**src/rtl/gpi_input_conditioner_if.sv**
```systemverilog
// Signal bundle between the GPIO register block / pad ring (master) and the
// input conditioner (slave). The edge-counter signals exist only when
// GPI_EDGE_COUNT_EN is defined.
interface gpi_input_conditioner_if #(
   parameter int FILT_W = 8
`ifdef GPI_EDGE_COUNT_EN
   , parameter int CNT_W = 16
`endif
);
   logic              pad_di_i;
   logic              en_i;
   logic [FILT_W-1:0] filt_len_i;
   logic [2:0]        irq_mode_i;
   logic              irq_clr_i;
   logic              ie_o;
   logic              data_o;
   logic              rise_o;
   logic              fall_o;
   logic              irq_o;
`ifdef GPI_EDGE_COUNT_EN
   logic              cnt_clr_i;
   logic [CNT_W-1:0]  edge_cnt_o;

   modport master (
      output pad_di_i, en_i, filt_len_i, irq_mode_i, irq_clr_i, cnt_clr_i,
      input  ie_o, data_o, rise_o, fall_o, irq_o, edge_cnt_o
   );
   modport slave (
      input  pad_di_i, en_i, filt_len_i, irq_mode_i, irq_clr_i, cnt_clr_i,
      output ie_o, data_o, rise_o, fall_o, irq_o, edge_cnt_o
   );
`else
   modport master (
      output pad_di_i, en_i, filt_len_i, irq_mode_i, irq_clr_i,
      input  ie_o, data_o, rise_o, fall_o, irq_o
   );
   modport slave (
      input  pad_di_i, en_i, filt_len_i, irq_mode_i, irq_clr_i,
      output ie_o, data_o, rise_o, fall_o, irq_o
   );
`endif
endinterface

```
**src/rtl/gpi_input_conditioner.sv**
```systemverilog
// GPIO input conditioner: synchronises the raw pad input, rejects glitches
// shorter than filt_len_i cycles, produces edge strobes and an interrupt.
// Optional accepted-edge counter enabled by defining GPI_EDGE_COUNT_EN.
//
//   state   | meaning
//   --------+-----------------------------------------------------------
//   STABLE  | synchronised input agrees with data_o, counter idle
//   QUALIFY | input differs from data_o, counting stable cycles
module gpi_input_conditioner #(
   parameter int SYNC_STAGES = 2,
   parameter int FILT_W      = 8
`ifdef GPI_EDGE_COUNT_EN
   , parameter int CNT_W     = 16
`endif
) (
   input logic                    clk,
   input logic                    rst_n,
   gpi_input_conditioner_if.slave bus
);
   typedef enum logic {ST_STABLE, ST_QUALIFY} state_t;

   logic [SYNC_STAGES-1:0] sync_q;
   logic                   sync;
   state_t                 state_q, state_d;
   logic [FILT_W-1:0]      cnt_q, cnt_d;
   logic                   accept;
   logic                   data_q, data_d;
   logic                   rise_q, rise_d;
   logic                   fall_q, fall_d;
   logic                   ie_q;
   logic                   irq_q, irq_d;
   logic [2:0]             mode_q;
   logic                   sticky;

   assign sync = sync_q[SYNC_STAGES-1];

   // Plain shift-register synchroniser, flushed while disabled
   always_ff @(posedge clk or negedge rst_n) begin
      if (!rst_n)          sync_q <= '0;
      else if (!bus.en_i)  sync_q <= '0;
      else                 sync_q <= {sync_q[SYNC_STAGES-2:0], bus.pad_di_i};
   end

   // Filter state register together with the filtered level and strobes
   always_ff @(posedge clk or negedge rst_n) begin
      if (!rst_n) begin
         state_q <= ST_STABLE;
         cnt_q   <= '0;
         data_q  <= 1'b0;
         rise_q  <= 1'b0;
         fall_q  <= 1'b0;
      end else if (!bus.en_i) begin
         state_q <= ST_STABLE;
         cnt_q   <= '0;
         data_q  <= 1'b0;
         rise_q  <= 1'b0;
         fall_q  <= 1'b0;
      end else begin
         state_q <= state_d;
         cnt_q   <= cnt_d;
         data_q  <= data_d;
         rise_q  <= rise_d;
         fall_q  <= fall_d;
      end
   end

   // Next state: qualify a level change for filt_len_i cycles (live value)
   always_comb begin
      state_d = state_q;
      cnt_d   = cnt_q;
      accept  = 1'b0;
      if (bus.filt_len_i == '0) begin
         state_d = ST_STABLE;
         cnt_d   = '0;
         accept  = (sync != data_q);
      end else begin
         case (state_q)
            ST_STABLE: begin
               if (sync != data_q) begin
                  state_d = ST_QUALIFY;
                  cnt_d   = FILT_W'(1);
               end else begin
                  cnt_d   = '0;
               end
            end
            ST_QUALIFY: begin
               if (sync == data_q) begin
                  state_d = ST_STABLE;
                  cnt_d   = '0;
               end else if (cnt_q >= bus.filt_len_i) begin
                  accept  = 1'b1;
                  state_d = ST_STABLE;
                  cnt_d   = '0;
               end else if (cnt_q != '1) begin
                  cnt_d   = cnt_q + FILT_W'(1);
               end
            end
            default: begin
               state_d = ST_STABLE;
               cnt_d   = '0;
            end
         endcase
      end
   end

   // Outputs: accepted level and the matching one-cycle strobe
   always_comb begin
      data_d = accept ? sync : data_q;
      rise_d = accept &  sync;
      fall_d = accept & ~sync;
   end

   // Interrupt next value; a mode change drops any sticky edge interrupt
   always_comb begin
      sticky = (bus.irq_mode_i == mode_q) & irq_q & ~bus.irq_clr_i;
      irq_d  = 1'b0;
      case (bus.irq_mode_i)
         3'b001:  irq_d = rise_q | sticky;
         3'b010:  irq_d = fall_q | sticky;
         3'b011:  irq_d = rise_q | fall_q | sticky;
         3'b100:  irq_d = data_q;
         3'b101:  irq_d = ~data_q;
         default: irq_d = 1'b0;
      endcase
   end

   // Interrupt, previous mode and pad input enable registers
   always_ff @(posedge clk or negedge rst_n) begin
      if (!rst_n) begin
         irq_q  <= 1'b0;
         mode_q <= 3'b000;
         ie_q   <= 1'b0;
      end else begin
         irq_q  <= bus.en_i ? irq_d : 1'b0;
         mode_q <= bus.irq_mode_i;
         ie_q   <= bus.en_i;
      end
   end

`ifdef GPI_EDGE_COUNT_EN
   logic [CNT_W-1:0] edge_cnt_q;

   // Free-running accepted-edge counter; clear wins over a coincident edge
   always_ff @(posedge clk or negedge rst_n) begin
      if (!rst_n)                 edge_cnt_q <= '0;
      else if (bus.cnt_clr_i)     edge_cnt_q <= '0;
      else if (rise_q | fall_q)   edge_cnt_q <= edge_cnt_q + CNT_W'(1);
   end

   assign bus.edge_cnt_o = edge_cnt_q;
`endif

   assign bus.ie_o   = ie_q;
   assign bus.data_o = data_q;
   assign bus.rise_o = rise_q;
   assign bus.fall_o = fall_q;
   assign bus.irq_o  = irq_q;
endmodule
```
**src/flat_wrapper.sv**
```systemverilog
// flat-port wrapper written by rule: the top's interface ports become plain ports
module gpi_input_conditioner_flat 
#(
   parameter int SYNC_STAGES = 2,
   parameter int FILT_W      = 8

)
  (clk, rst_n, bus_pad_di_i, bus_en_i, bus_filt_len_i, bus_irq_mode_i, bus_irq_clr_i, bus_ie_o, bus_data_o, bus_rise_o, bus_fall_o, bus_irq_o);
  gpi_input_conditioner_if #(.FILT_W(FILT_W)) bus_i ();
  input logic clk;
  input logic rst_n;
  input wire logic [$bits(bus_i.pad_di_i)-1:0] bus_pad_di_i;
  input wire logic [$bits(bus_i.en_i)-1:0] bus_en_i;
  input wire logic [$bits(bus_i.filt_len_i)-1:0] bus_filt_len_i;
  input wire logic [$bits(bus_i.irq_mode_i)-1:0] bus_irq_mode_i;
  input wire logic [$bits(bus_i.irq_clr_i)-1:0] bus_irq_clr_i;
  output wire logic [$bits(bus_i.ie_o)-1:0] bus_ie_o;
  output wire logic [$bits(bus_i.data_o)-1:0] bus_data_o;
  output wire logic [$bits(bus_i.rise_o)-1:0] bus_rise_o;
  output wire logic [$bits(bus_i.fall_o)-1:0] bus_fall_o;
  output wire logic [$bits(bus_i.irq_o)-1:0] bus_irq_o;
  assign bus_i.pad_di_i = bus_pad_di_i;
  assign bus_i.en_i = bus_en_i;
  assign bus_i.filt_len_i = bus_filt_len_i;
  assign bus_i.irq_mode_i = bus_irq_mode_i;
  assign bus_i.irq_clr_i = bus_irq_clr_i;
  assign bus_ie_o = bus_i.ie_o;
  assign bus_data_o = bus_i.data_o;
  assign bus_rise_o = bus_i.rise_o;
  assign bus_fall_o = bus_i.fall_o;
  assign bus_irq_o = bus_i.irq_o;
  gpi_input_conditioner #(.SYNC_STAGES(SYNC_STAGES), .FILT_W(FILT_W)) u_core (.clk(clk), .rst_n(rst_n), .bus(bus_i));
endmodule
```
**config.mk**
```make
export PLATFORM = ihp-sg13g2
export DESIGN_NAME = gpi_input_conditioner_flat
export DESIGN_NICKNAME = d
export VERILOG_FILES = /design/src/rtl/gpi_input_conditioner_if.sv /design/src/rtl/gpi_input_conditioner.sv /design/src/flat_wrapper.sv
export SDC_FILE = /design/constraint.sdc
export NUM_CORES = 1
export LEC_CHECK = 0
export ABC_AREA = 1
export BUFFER_PORTS_ARGS = -buffer_cell sg13g2_buf_2
export CAP_MARGIN = 20
export CORE_AREA = 18 18 81 84
export CTS_CLUSTER_SIZE = 6
export DETAILED_ROUTE_END_ITERATION = 8
export DIE_AREA = 0 0 99 102
export PLACE_DENSITY = 0.76
export SETUP_SLACK_MARGIN = 0.5
export SLEW_MARGIN = 5
export SYNTH_ARGS = -nofsm -noshare
export SYNTH_HDL_FRONTEND = slang
export SYNTH_SLANG_ARGS = --single-unit
```
**constraint.sdc**
```tcl
create_clock -name clk -period 1.5 [get_ports clk]
set_input_delay 0.3 -clock clk [delete_from_list [all_inputs] [get_ports clk]]
set_output_delay 0.3 -clock clk [all_outputs]
set_load 0.02 [all_outputs]
```
==> results.sh, run 1 <==
export IMPL_worst_setup_path_category="reg2reg"
export IMPL_detail_route_antenna_nets=0
export IMPL_floorplan_die_width_um=99
export IMPL_worst_path_max_fanout=3
export IMPL_pin_count=21
export IMPL_path_clk_slew_ps=60
export IMPL_die_h_um=102
export IMPL_power_internal_mw=0.782
export IMPL_detailed_router_s_first_iteration_violation_count=49
export IMPL_hold_path_class="in2reg"
export IMPL_placement_io_buffers=20
export IMPL_final_period_minus_worst_setup_slack_ps=1080
export IMPL_setup_worst_path_end_class="register"
export IMPL_core_area_um2=4010
export IMPL_antenna_cells=0
export IMPL_yosysTopAreaCell="sg13g2_dfrbpq_1"
export IMPL_syn_area_um2=1680
export IMPL_peak_ir_drop_on_the_vdd_network_mv=1.85
export IMPL_min_delay_start="bus_irq_mode_i[2]"
export IMPL_remaining_design_rule_violation_count=0
export IMPL_grt_overflow_total=0
export IMPL_worst_r2r_cell_count=14
export IMPL_floorplan_rows=17
export IMPL_r2r_setup_slack_ps=420
export IMPL_post_synth_main_area_contributors="sg13g2_dfrbpq_1, sg13g2_nand2_1, sg13g2_inv_1"
export IMPL_power_frac_comb_pct=6.1
export IMPL_first_global_vias=822
export IMPL_starting_utilization_of_the_core_area_pct=41.9
export IMPL_rsz0062_at_grt="true"
export IMPL_reg2reg_from="u_core.cnt_q[0]"
export IMPL_ctsHoldBuffers=0
export IMPL_route_final_wire_length_um=2950
export IMPL_most_frequent_cells_in_the_layout="sg13g2_buf_2, sg13g2_inv_1, sg13g2_nand2_2, sg13g2_dfrbpq_1, sg13g2_nand2_1"
export IMPL_cp_required_ps=1580
export IMPL_min_delay_worst_endpoint="u_core.mode_q[2]"
export IMPL_cts_tree="built"
export IMPL_syn_inst=109
export IMPL_synthToLayoutAreaGrowth_pct=25.0
export IMPL_report_final_slew_viol_count=0
export IMPL_worstMarginPinSlew_ps=229
export IMPL_clock_sinks=19
export IMPL_yosys_warnings=1
export IMPL_cap_violations=0
export IMPL_synth_net_count=125
export IMPL_via_total_after_detailed_routing=789
export IMPL_synthDistinctLibCells=22
export IMPL_final_nets=160
export IMPL_power_switching_share_pct=15.4
export IMPL_ys_flop_type="sg13g2_dfrbpq_1"
export IMPL_number_of_buffers_created_by_cts=5
export IMPL_post_synth_cell_area_avg_um2=15.4
export IMPL_detailed_place_area_um2=1910
export IMPL_avgRoutedWirePerCell_um=20.6
export IMPL_power_clock_fraction_pct=19.1
export IMPL_worstSetupStartpointType="register"
export IMPL_fp_dieArea_um2=10100
export IMPL_drive_above_1_share_pct=42.7
export IMPL_switching_power_mw=0.142
export IMPL_antenna_violations_before_repair=0
export IMPL_tapcell_inserted=0
export IMPL_detail_route_vias_per_cell=5.52
export IMPL_hold_worst_slack_ps=210
export IMPL_grt_use_total_pct=4.55
export IMPL_whs_path_depth=1
export IMPL_power_density_nw_per_um2=440
export IMPL_htree_num_levels=2
export IMPL_postLayoutCoreUtil_pct=52.4
export IMPL_yosys_register_bits=19
export IMPL_number_of_max_fanout_violations_in_the_final_report=0
export IMPL_seq_power_share_pct=74.8
export IMPL_timing_hold_violations_final=0
export IMPL_synth_top_cell_area_share_pct=55.3
export IMPL_critical_path_reg2reg_endpoint="u_core.cnt_q[0]"
export IMPL_hpwlAfterDp_um=2190
export IMPL_sequential_cell_area_fraction_in_the_yosys_report_pct=55.3
export IMPL_maxClockFrequency_mhz=929
export IMPL_crit_arrival_ps=1160
export IMPL_design_area_um2=2100
export IMPL_leakagePower_nw=130
export IMPL_slew_limit_headroom_pct=90.9
export IMPL_drtPass1Iterations=4
export IMPL_final_period_utilization_pct=71.8
export IMPL_result_of_the_run="complete, no violations"
export IMPL_worst_skew_pair_late_latency_ps=190
export IMPL_tns_ps=0
export IMPL_first_pass_grt_wire_length_um=4850
export IMPL_setup_violations=0
export IMPL_final_common_cell="sg13g2_buf_2"
export IMPL_clock_skew_ps=2.81
export IMPL_root_buffer="sg13g2_buf_2"
export IMPL_cts_path_max_buffers=2
export IMPL_fin_total_pwr_mw=0.925
export IMPL_place_congestion=0.451
export IMPL_grt_max_degree=9
[metrics by stage]
stage	instances	setup slack (ps)
floorplan	109	367
global placement	133	233
detailed placement	133	198
CTS	143	453
global route	143	336
finish	143	423
[power by group through the flow]
stage / Clock (mW) / Sequential, mW / Combinational [mW]
after floorplan: 0 / 0.703 / 0.0180
after global placement: 0 / 0.702 / 0.0502
after detailed placement: 0 / 0.702 / 0.0516
after CTS: 0.181 / 0.691 / 0.0556
after global routing: 0.204 / 0.690 / 0.0626
final: 0.177 / 0.692 / 0.0567
[worst max-delay path by stage]
| stage | from | endpoint | cells past startpoint |
|---|---|---|---|
| final | u_core.cnt_q[0] | u_core.cnt_q[0] | 14 |
| after global routing | u_core.cnt_q[0] | u_core.cnt_q[0] | 14 |
| after CTS | u_core.cnt_q[1] | u_core.cnt_q[0] | 14 |
| after detailed placement | bus_filt_len_i[0] | u_core.cnt_q[6] | 14 |
| after global placement | bus_filt_len_i[0] | u_core.cnt_q[6] | 14 |
| after floorplan | bus_filt_len_i[0] | u_core.cnt_q[1] | 12 |
[cell type report]
| type | instances | area (µm²) |
|---|---|---|
| Clock inverter | 1 | 5.44 |
| Sequential cell | 19 | 936 |
| Inverter | 21 | 129 |
| Fill cell | 232 | 1910 |
| Multi-Input combinational cell | 69 | 735 |
| Timing Repair Buffer | 28 | 252 |
| Clock buffer | 5 | 45.4 |
[critical path, cell delays in order, from the launching register on]
cell and delay [ps]:
sg13g2_dfrbpq_2 210, sg13g2_nor2_2 70, sg13g2_a21oi_2 70, sg13g2_nand2_2 40
sg13g2_nand2_2 50, sg13g2_nand2_2 30, sg13g2_nand2_2 40, sg13g2_nand2_2 30
sg13g2_nand2_2 50, sg13g2_nand2_2 40, sg13g2_nand2_2 50, sg13g2_nand2_2 40
sg13g2_nand2_2 80, sg13g2_nor2b_2 70, sg13g2_and2_1 90
[sequential cells by signal, indices dropped and copies added (netlist names)]
register           cells
u_core.bus.data_o      1
u_core.cnt_q           8
u_core.state_q         1
u_core.sync_q          2
u_core.bus.irq_o       1
u_core.bus.fall_o      1
u_core.mode_q          3
u_core.bus.rise_o      1
u_core.bus.ie_o        1
[kinds of logic after synthesis]
logic type	Yosys count	synth area share, %
XOR/XNOR	3	2.59
buffers and inverters	21	7.01
AND/OR/NAND/NOR	55	28.2
AO/OA/AOI/OAI	11	6.90
flip-flops	19	55.3
[routing by layer]
metal / GRT usage (%) / up-vias / routed length, µm
Metal2: 13.7 / 340 / 1930
Metal5: 0 / - / 0
Metal1: - / 429 / -
Metal4: 0 / 0 / 96
Metal3: 5.35 / 20 / 927
[what timing repair did]
| action | 4_1_cts | 5_1_grt |
|---|---|---|
| pin swaps | 5 | 1 |
| gates resized for setup | 23 | 2 |
| endpoints found under the hold margin | 0 | 0 |
| setup buffers | 4 | 0 |
| endpoints found under the setup margin | 12 | 12 |
[Yosys cell counts, types with 2 or more instances]
master,number
sg13g2_nor4_1,3
sg13g2_a21oi_1,3
sg13g2_o21ai_1,2
sg13g2_nand3_1,2
sg13g2_nor2b_1,2
sg13g2_inv_2,2
sg13g2_nor3_1,6
sg13g2_nand2b_1,3
sg13g2_a22oi_1,4
sg13g2_inv_1,19
sg13g2_nor2_1,11
sg13g2_nand2_2,7
sg13g2_dfrbpq_1,19
sg13g2_xor2_1,2
sg13g2_nand2_1,17
Note: power is estimated with default switching activity, not from simulation.
==> run 2: changes to the inputs <==
Settings changed: PLACE_DENSITY 0.76 to 0.79.
Clock period 1.5 ns to 0.9 ns, I/O delays scaled along.
==> run 2 against run 1 <==
  * The run now ends with setup timing unresolved
  * Die area unchanged
  * Setup slack lost 590 ps
  * Total power up 69%
  * First-iteration DRC count up 41%
  * Count of clock-buffer cells in the layout rose by 1
  * Core utilization up 4.4 points
  * Clock skew rose by 11 ps
  * Critical path depth stayed put
  * Critical path type unchanged
  * Largest cell class unchanged
==> results.sh, run 2 (synthesized netlist as in run 1, its figures left out) <==
export IMPL_failing_checks="setup timing"
export IMPL_worst_slack_at_placement_ps=-220
export IMPL_tns_ps=-1710
export IMPL_place_congestion=0.471
export IMPL_result_of_the_run="finished with violations"
export IMPL_first_global_vias=856
export IMPL_final_common_cell="sg13g2_buf_2"
export IMPL_die_h_um=102
export IMPL_postLayoutSetupSlackWorst_ps=-170
export IMPL_tapcell_inserted=0
export IMPL_cp_required_ps=970
export IMPL_path_common_cell="sg13g2_nand2_2"
export IMPL_fill_cells=225
export IMPL_core_area_um2=4010
export IMPL_via_total_after_detailed_routing=807
export IMPL_worst_r2r_cell_count=14
export IMPL_crit_arrival_ps=1140
export IMPL_fp_dieArea_um2=10100
export IMPL_grt_use_total_pct=4.86
export IMPL_power_density_nw_per_um2=687
export IMPL_slew_limit_headroom_pct=93.5
export IMPL_cts_path_max_buffers=2
export IMPL_cpMaxStageDelayCell="sg13g2_dfrbpq_2"
export IMPL_critical_path_reg2reg_endpoint="u_core.cnt_q[0]"
export IMPL_leakagePower_nw=121
export IMPL_drtPass1Iterations=4
export IMPL_rsz0062_at_grt="true"
export IMPL_remaining_design_rule_violation_count=0
export IMPL_worstSetupStartpointType="register"
export IMPL_power_frac_comb_pct=6.9
export IMPL_drive_above_1_share_pct=39.5
export IMPL_starting_utilization_of_the_core_area_pct=41.9
export IMPL_synthToLayoutAreaGrowth_pct=35.6
export IMPL_floorplan_die_width_um=99
export IMPL_switching_power_mw=0.237
export IMPL_hold_path_class="in2reg"
export IMPL_reg_largest_list="u_core.cnt_q (8), u_core.mode_q (3), u_core.sync_q (2)"
export IMPL_timing_critical_path_cells="nor2_2 > a21oi_2 > nand2_2 > nand2_2 > nand2_2 > nand2_2 > nand2_2 > nand2_2 > nand2_2 > nand2_2 > nand2_2 > nand2_2 > nor2b_1 > and2_1"
export IMPL_htree_num_levels=2
export IMPL_worstSetupEndpoint="u_core.cnt_q[0]"
export IMPL_final_period_utilization_pct=119
export IMPL_wl_metal4_um=92
export IMPL_detail_route_antenna_nets=0
export IMPL_r2r_setup_slack_ps=-170
export IMPL_critical_path_top_delay_family="simple AND/OR/NAND/NOR gates"
export IMPL_worstMarginPinSlew_ps=164
export IMPL_power_clock_fraction_pct=19.3
export IMPL_detailed_router_s_first_iteration_violation_count=69
export IMPL_root_buffer="sg13g2_buf_2"
export IMPL_worst_path_max_fanout=3
export IMPL_avgRoutedWirePerCell_um=20.0
export IMPL_setup_violations=12
export IMPL_most_frequent_cells_in_the_layout="sg13g2_buf_2, sg13g2_inv_1, sg13g2_buf_1, sg13g2_nand2_1, sg13g2_dfrbpq_1"
export IMPL_largest_register_ffs=8
export IMPL_multi_input_comb_area_um2=720
export IMPL_worst_path_buf_inv=0
export IMPL_sequential_cell_area_um2=943
export IMPL_maxClockFrequency_mhz=935
export IMPL_power_switching_share_pct=15.1
export IMPL_first_pass_grt_wire_length_um=5220
export IMPL_route_final_wire_length_um=3140
export IMPL_cap_violations=0
export IMPL_antenna_violations_before_repair=0
export IMPL_pin_count=21
export IMPL_registers_top_by_ff_count="u_core.cnt_q"
export IMPL_grt_overflow_total=0
export IMPL_floorplan_rows=17
export IMPL_ctsHoldBuffers=0
export IMPL_worst_setup_path_category="reg2reg"
export IMPL_reg2reg_from="u_core.cnt_q[0]"
export IMPL_number_of_buffers_created_by_cts=5
export IMPL_placement_io_buffers=20
export IMPL_timing_hold_violations_final=0
export IMPL_detail_route_vias_per_cell=5.14
export IMPL_critical_path_depth=14
export IMPL_setup_worst_path_end_class="register"
export IMPL_wl_metal2_um=1860
export IMPL_antenna_cells=0
export IMPL_routed_wl_metal3_um=1190
export IMPL_startpoint="u_core.cnt_q[0]"
export IMPL_grt_max_degree=9
export IMPL_number_of_max_fanout_violations_in_the_final_report=0
export IMPL_maxUsedRoutingLayer="Metal4"
export IMPL_peak_ir_drop_on_the_vdd_network_mv=7.49
export IMPL_clock_sinks=19
export IMPL_cts_tree="built"
export IMPL_power_internal_mw=1.33
export IMPL_path_clk_slew_ps=50
export IMPL_clock_skew_ps=13.5
export IMPL_final_period_minus_worst_setup_slack_ps=1070
export IMPL_seq_power_share_pct=73.7
export IMPL_timing_critical_path_slowest_cell_delay_ps=210
export IMPL_worst_skew_pair_late_latency_ps=190
export IMPL_hpwlAfterDp_um=2470
export IMPL_final_nets=173
export IMPL_report_final_slew_viol_count=0
## run 2: cell count changes in the layout (fill, tap and decap cells not counted), moves of 3 or more
cell             change
sg13g2_dfrbpq_1      -4
sg13g2_dfrbpq_2      +4
sg13g2_nand2_2       -5
sg13g2_nor2_2        -3
sg13g2_nor2_1        +3
sg13g2_buf_8         +6
sg13g2_buf_1        +11
sg13g2_nand2_1       +5
sg13g2_buf_2         -3
## run 2: power groups by stage
| stage | clock (mW) | combinational [mW] | sequential (mW) |
|---|---|---|---|
| global route | 0.356 | 0.119 | 1.15 |
| global placement | 0 | 0.0902 | 1.17 |
| floorplan | 0 | 0.0299 | 1.17 |
| finish | 0.303 | 0.108 | 1.16 |
| detailed placement | 0 | 0.0948 | 1.17 |
| CTS | 0.311 | 0.107 | 1.16 |
## run 2: layout make-up
class | instances | share of cell area, %
Clock buffer | 6 | 2.31
Clock inverter | 1 | 0.239
Inverter | 21 | 5.25
Multi-Input combinational cell | 69 | 31.6
Sequential cell | 19 | 41.4
Timing Repair Buffer | 41 | 19.3
## run 2: worst min-delay path by stage
stage	startpoint	endpoint	slack [ps]	cells after the start
floorplan	bus_en_i	u_core.bus.ie_o	210	0
global placement	u_core.sync_q[1]	u_core.bus.fall_o	240	1
detailed placement	u_core.sync_q[1]	u_core.bus.fall_o	240	1
CTS	bus_irq_mode_i[2]	u_core.mode_q[2]	90	1
global route	bus_irq_mode_i[2]	u_core.mode_q[2]	70	1
finish	bus_irq_mode_i[1]	u_core.mode_q[1]	100	1
## run 2: routing by layer
layer / GRT usage [%] / vias up
Metal1: - / 455
Metal2: 13.5 / 333
Metal3: 6.50 / 19
Metal4: 0.188 / 0
Metal5: 0 / -
## run 2: timing repair
item,4_1_cts,5_1_grt
resized for setup,19,4
setup endpoints to repair,30,20
setup buffers,0,1
pin swaps,3,0
## run 2: worst reg2reg max path, stage delays in order (launching register included)
cell	delay, ps
sg13g2_dfrbpq_2	210
sg13g2_nor2_2	80
sg13g2_a21oi_2	80
sg13g2_nand2_2	40
sg13g2_nand2_2	50
sg13g2_nand2_2	30
sg13g2_nand2_2	40
sg13g2_nand2_2	30
sg13g2_nand2_2	50
sg13g2_nand2_2	40
sg13g2_nand2_2	50
sg13g2_nand2_2	40
sg13g2_nand2_2	60
sg13g2_nor2b_1	80
sg13g2_and2_1	90
## run 2: through the flow
step	hold slack, ps	area [µm²]	power [mW]	utilization, %	instances
after floorplan	212	1710	1.20	-	109
after global placement	238	2050	1.26	51.2	149
after detailed placement	243	2050	1.27	51.2	149
after CTS	89.0	2260	1.57	56.4	156
after global routing	67.2	2280	1.63	56.9	157
final	99.1	2280	1.57	56.9	157
==> run 3: changes to the inputs <==
Settings changed: CELL_PAD_IN_SITES_DETAIL_PLACEMENT set to 2, CELL_PAD_IN_SITES_GLOBAL_PLACEMENT set to 2, CORE_AREA 18 18 81 84 to not set, CORE_ASPECT_RATIO set to 1.2, CORE_UTILIZATION set to 31, DIE_AREA 0 0 99 102 to not set, PLACE_DENSITY 0.79 to 0.86.
==> run 3 against run 2 <==
  * The run still ends with setup timing unresolved
  * Total power is 9.7% higher
  * Via count grew 12%
  * Critical endpoint unchanged
  * Count of clock-buffer cells in the layout grew 1
  * Critical path depth stayed put
  * Flip-flop and latch count did not move
  * Fmax down 5.1%
  * Sequential share of layout area is 2.6 points lower
  * Hold slack worse by 0.61 ps
  * Final cell count increased by 5.1%
==> results.sh, run 3 (synthesized netlist as in run 1, its figures left out) <==
export IMPL_placed_cells_incl_taps=153
export IMPL_number_of_max_fanout_violations_in_the_final_report=0
export IMPL_final_period_minus_worst_setup_slack_ps=1130
export IMPL_critical_path_reg2reg_endpoint="u_core.cnt_q[0]"
export IMPL_placement_io_buffers=20
export IMPL_htree_num_levels=2
export IMPL_worst_r2r_cell_count=14
export IMPL_worst_path_buf_inv=0
export IMPL_starting_utilization_of_the_core_area_pct=33.3
export IMPL_postLayoutCoreUtil_pct=48.3
export IMPL_worstSetupStartpointType="register"
export IMPL_tapcell_inserted=0
export IMPL_reg_largest_list="u_core.cnt_q (8), u_core.mode_q (3), u_core.sync_q (2)"
export IMPL_floorplan_die_width_um=102
export IMPL_clock_sinks=19
export IMPL_registers_top_by_ff_count="u_core.cnt_q"
export IMPL_hold_path_class="in2reg"
export IMPL_path_common_cell="sg13g2_nand2_2"
export IMPL_peak_ir_drop_on_the_vdd_network_mv=7.59
export IMPL_detail_route_vias_per_cell=5.46
export IMPL_crit_arrival_ps=1190
export IMPL_number_of_buffers_created_by_cts=5
export IMPL_fp_dieArea_um2=11800
export IMPL_root_buffer="sg13g2_buf_4"
export IMPL_rsz0062_at_grt="true"
export IMPL_cpMaxStageDelayCell="sg13g2_dfrbpq_2"
export IMPL_via_total_after_detailed_routing=901
export IMPL_pin_count=21
export IMPL_antenna_violations_before_repair=0
export IMPL_failing_checks="setup timing"
export IMPL_postLayoutSetupSlackWorst_ps=-227
export IMPL_critical_path_top_delay_family="simple AND/OR/NAND/NOR gates"
export IMPL_remaining_design_rule_violation_count=0
export IMPL_antenna_cells=0
export IMPL_layout_cells_non_filler=165
export IMPL_first_global_vias=1025
export IMPL_detail_route_antenna_nets=0
export IMPL_min_delay_start="bus_irq_mode_i[2]"
export IMPL_drive_above_1_share_pct=43.0
export IMPL_detailed_place_area_um2=2070
export IMPL_die_h_um=116
export IMPL_setup_violations=12
export IMPL_worst_path_max_fanout=3
export IMPL_worst_setup_path_category="reg2reg"
export IMPL_ctsHoldBuffers=0
export IMPL_leakagePower_nw=178
export IMPL_design_area_um2=2440
export IMPL_timing_critical_path_cells="nor2_2 > a21oi_2 > nand2_2 > nand2_2 > nand2_2 > nand2_2 > nand2_2 > nand2_2 > nand2_2 > nand2_2 > nand2_2 > nand2_2 > nor2b_2 > and2_1"
export IMPL_cts_path_max_buffers=2
export IMPL_place_congestion=0.469
export IMPL_hpwlAfterDp_um=3120
export IMPL_cp_required_ps=960
export IMPL_clock_skew_ps=8.70
export IMPL_whs_path_depth=1
export IMPL_final_common_cell="sg13g2_buf_1"
export IMPL_power_density_nw_per_um2=706
export IMPL_min_delay_worst_endpoint="u_core.mode_q[2]"
export IMPL_setup_worst_path_end_class="register"
export IMPL_timing_hold_violations_final=0
export IMPL_most_frequent_cells_in_the_layout="sg13g2_buf_1, sg13g2_inv_1, sg13g2_nand2_2, sg13g2_buf_2, sg13g2_dfrbpq_1"
export IMPL_synthToLayoutAreaGrowth_pct=44.9
export IMPL_first_pass_grt_wire_length_um=7010
export IMPL_report_final_slew_viol_count=0
export IMPL_path_clk_slew_ps=40
export IMPL_detailed_router_s_first_iteration_violation_count=63
export IMPL_grt_use_total_pct=5.46
export IMPL_result_of_the_run="finished with violations"
export IMPL_floorplan_rows=20
export IMPL_grt_max_degree=8
export IMPL_hold_worst_slack_ps=98.5
export IMPL_slew_limit_headroom_pct=90.7
export IMPL_final_nets=180
export IMPL_final_period_utilization_pct=125
export IMPL_largest_register_ffs=8
export IMPL_core_area_um2=5040
export IMPL_cap_violations=0
export IMPL_cts_tree="built"
export IMPL_worst_skew_pair_late_latency_ps=190
export IMPL_timing_critical_path_slowest_cell_delay_ps=200
export IMPL_r2r_setup_slack_ps=-230
export IMPL_avgRoutedWirePerCell_um=26.9
export IMPL_worstMarginPinSlew_ps=234
export IMPL_reg2reg_from="u_core.cnt_q[1]"
export IMPL_route_final_wire_length_um=4430
export IMPL_grt_overflow_total=0
export IMPL_drtPass1Iterations=4
export IMPL_maxClockFrequency_mhz=887
==> run 3: worst max path at each step <==
| stage | end | slack (ps) | start | depth (start not counted) |
|---|---|---|---|---|
| 6_report | u_core.cnt_q[0] | -230 | u_core.cnt_q[1] | 14 |
| 5_1_grt | u_core.cnt_q[0] | -330 | u_core.cnt_q[1] | 14 |
| 4_1_cts | u_core.cnt_q[0] | -210 | u_core.cnt_q[0] | 14 |
| 3_5_place_dp | u_core.cnt_q[0] | -270 | bus_filt_len_i[2] | 16 |
| 3_3_place_gp | u_core.cnt_q[0] | -190 | bus_filt_len_i[0] | 16 |
| 2_1_floorplan | u_core.cnt_q[2] | -130 | u_core.cnt_q[1] | 11 |
==> run 3: area by class of cell <==
cell class	instances	area (µm²)
Multi-Input combinational cell	69	740
Clock buffer	7	87.1
Timing Repair Buffer	48	537
Clock inverter	1	5.44
Fill cell	319	2610
Inverter	21	122
Sequential cell	19	945
==> run 3: through the flow <==
step                setup TNS [ps]  setup WS [ps]  power [mW]
floorplan                    -1010           -127        1.20
global placement             -1970           -194        1.26
detailed placement           -2930           -275        1.27
CTS                          -2180           -209        1.72
global route                 -3480           -334        1.78
finish                       -2230           -227        1.72
==> run 3: what timing repair did <==
| item | 4_1_cts | 5_1_grt |
|---|---|---|
| setup buffers | 2 | 2 |
| endpoints found under the hold margin | 0 | 0 |
| resized for setup | 33 | 4 |
| pin swaps | 6 | 2 |
| setup endpoints to repair | 32 | 20 |
| gates cloned | 0 | 0 |
==> run 3: power by group <==
group / total (mW) / switching, mW / internal (mW)
registers: 1.16 / 0.00748 / 1.15
logic: 0.120 / 0.0604 / 0.0594
clock network: 0.438 / 0.205 / 0.233
total: 1.72 / 0.273 / 1.45
==> run 3: routing by layer <==
metal	up-vias	wire [µm]	track usage [%]
Metal5	-	0	0
Metal4	0	21	0
Metal3	6	1420	6.40
Metal2	423	3000	16.9
Metal1	472	-	-
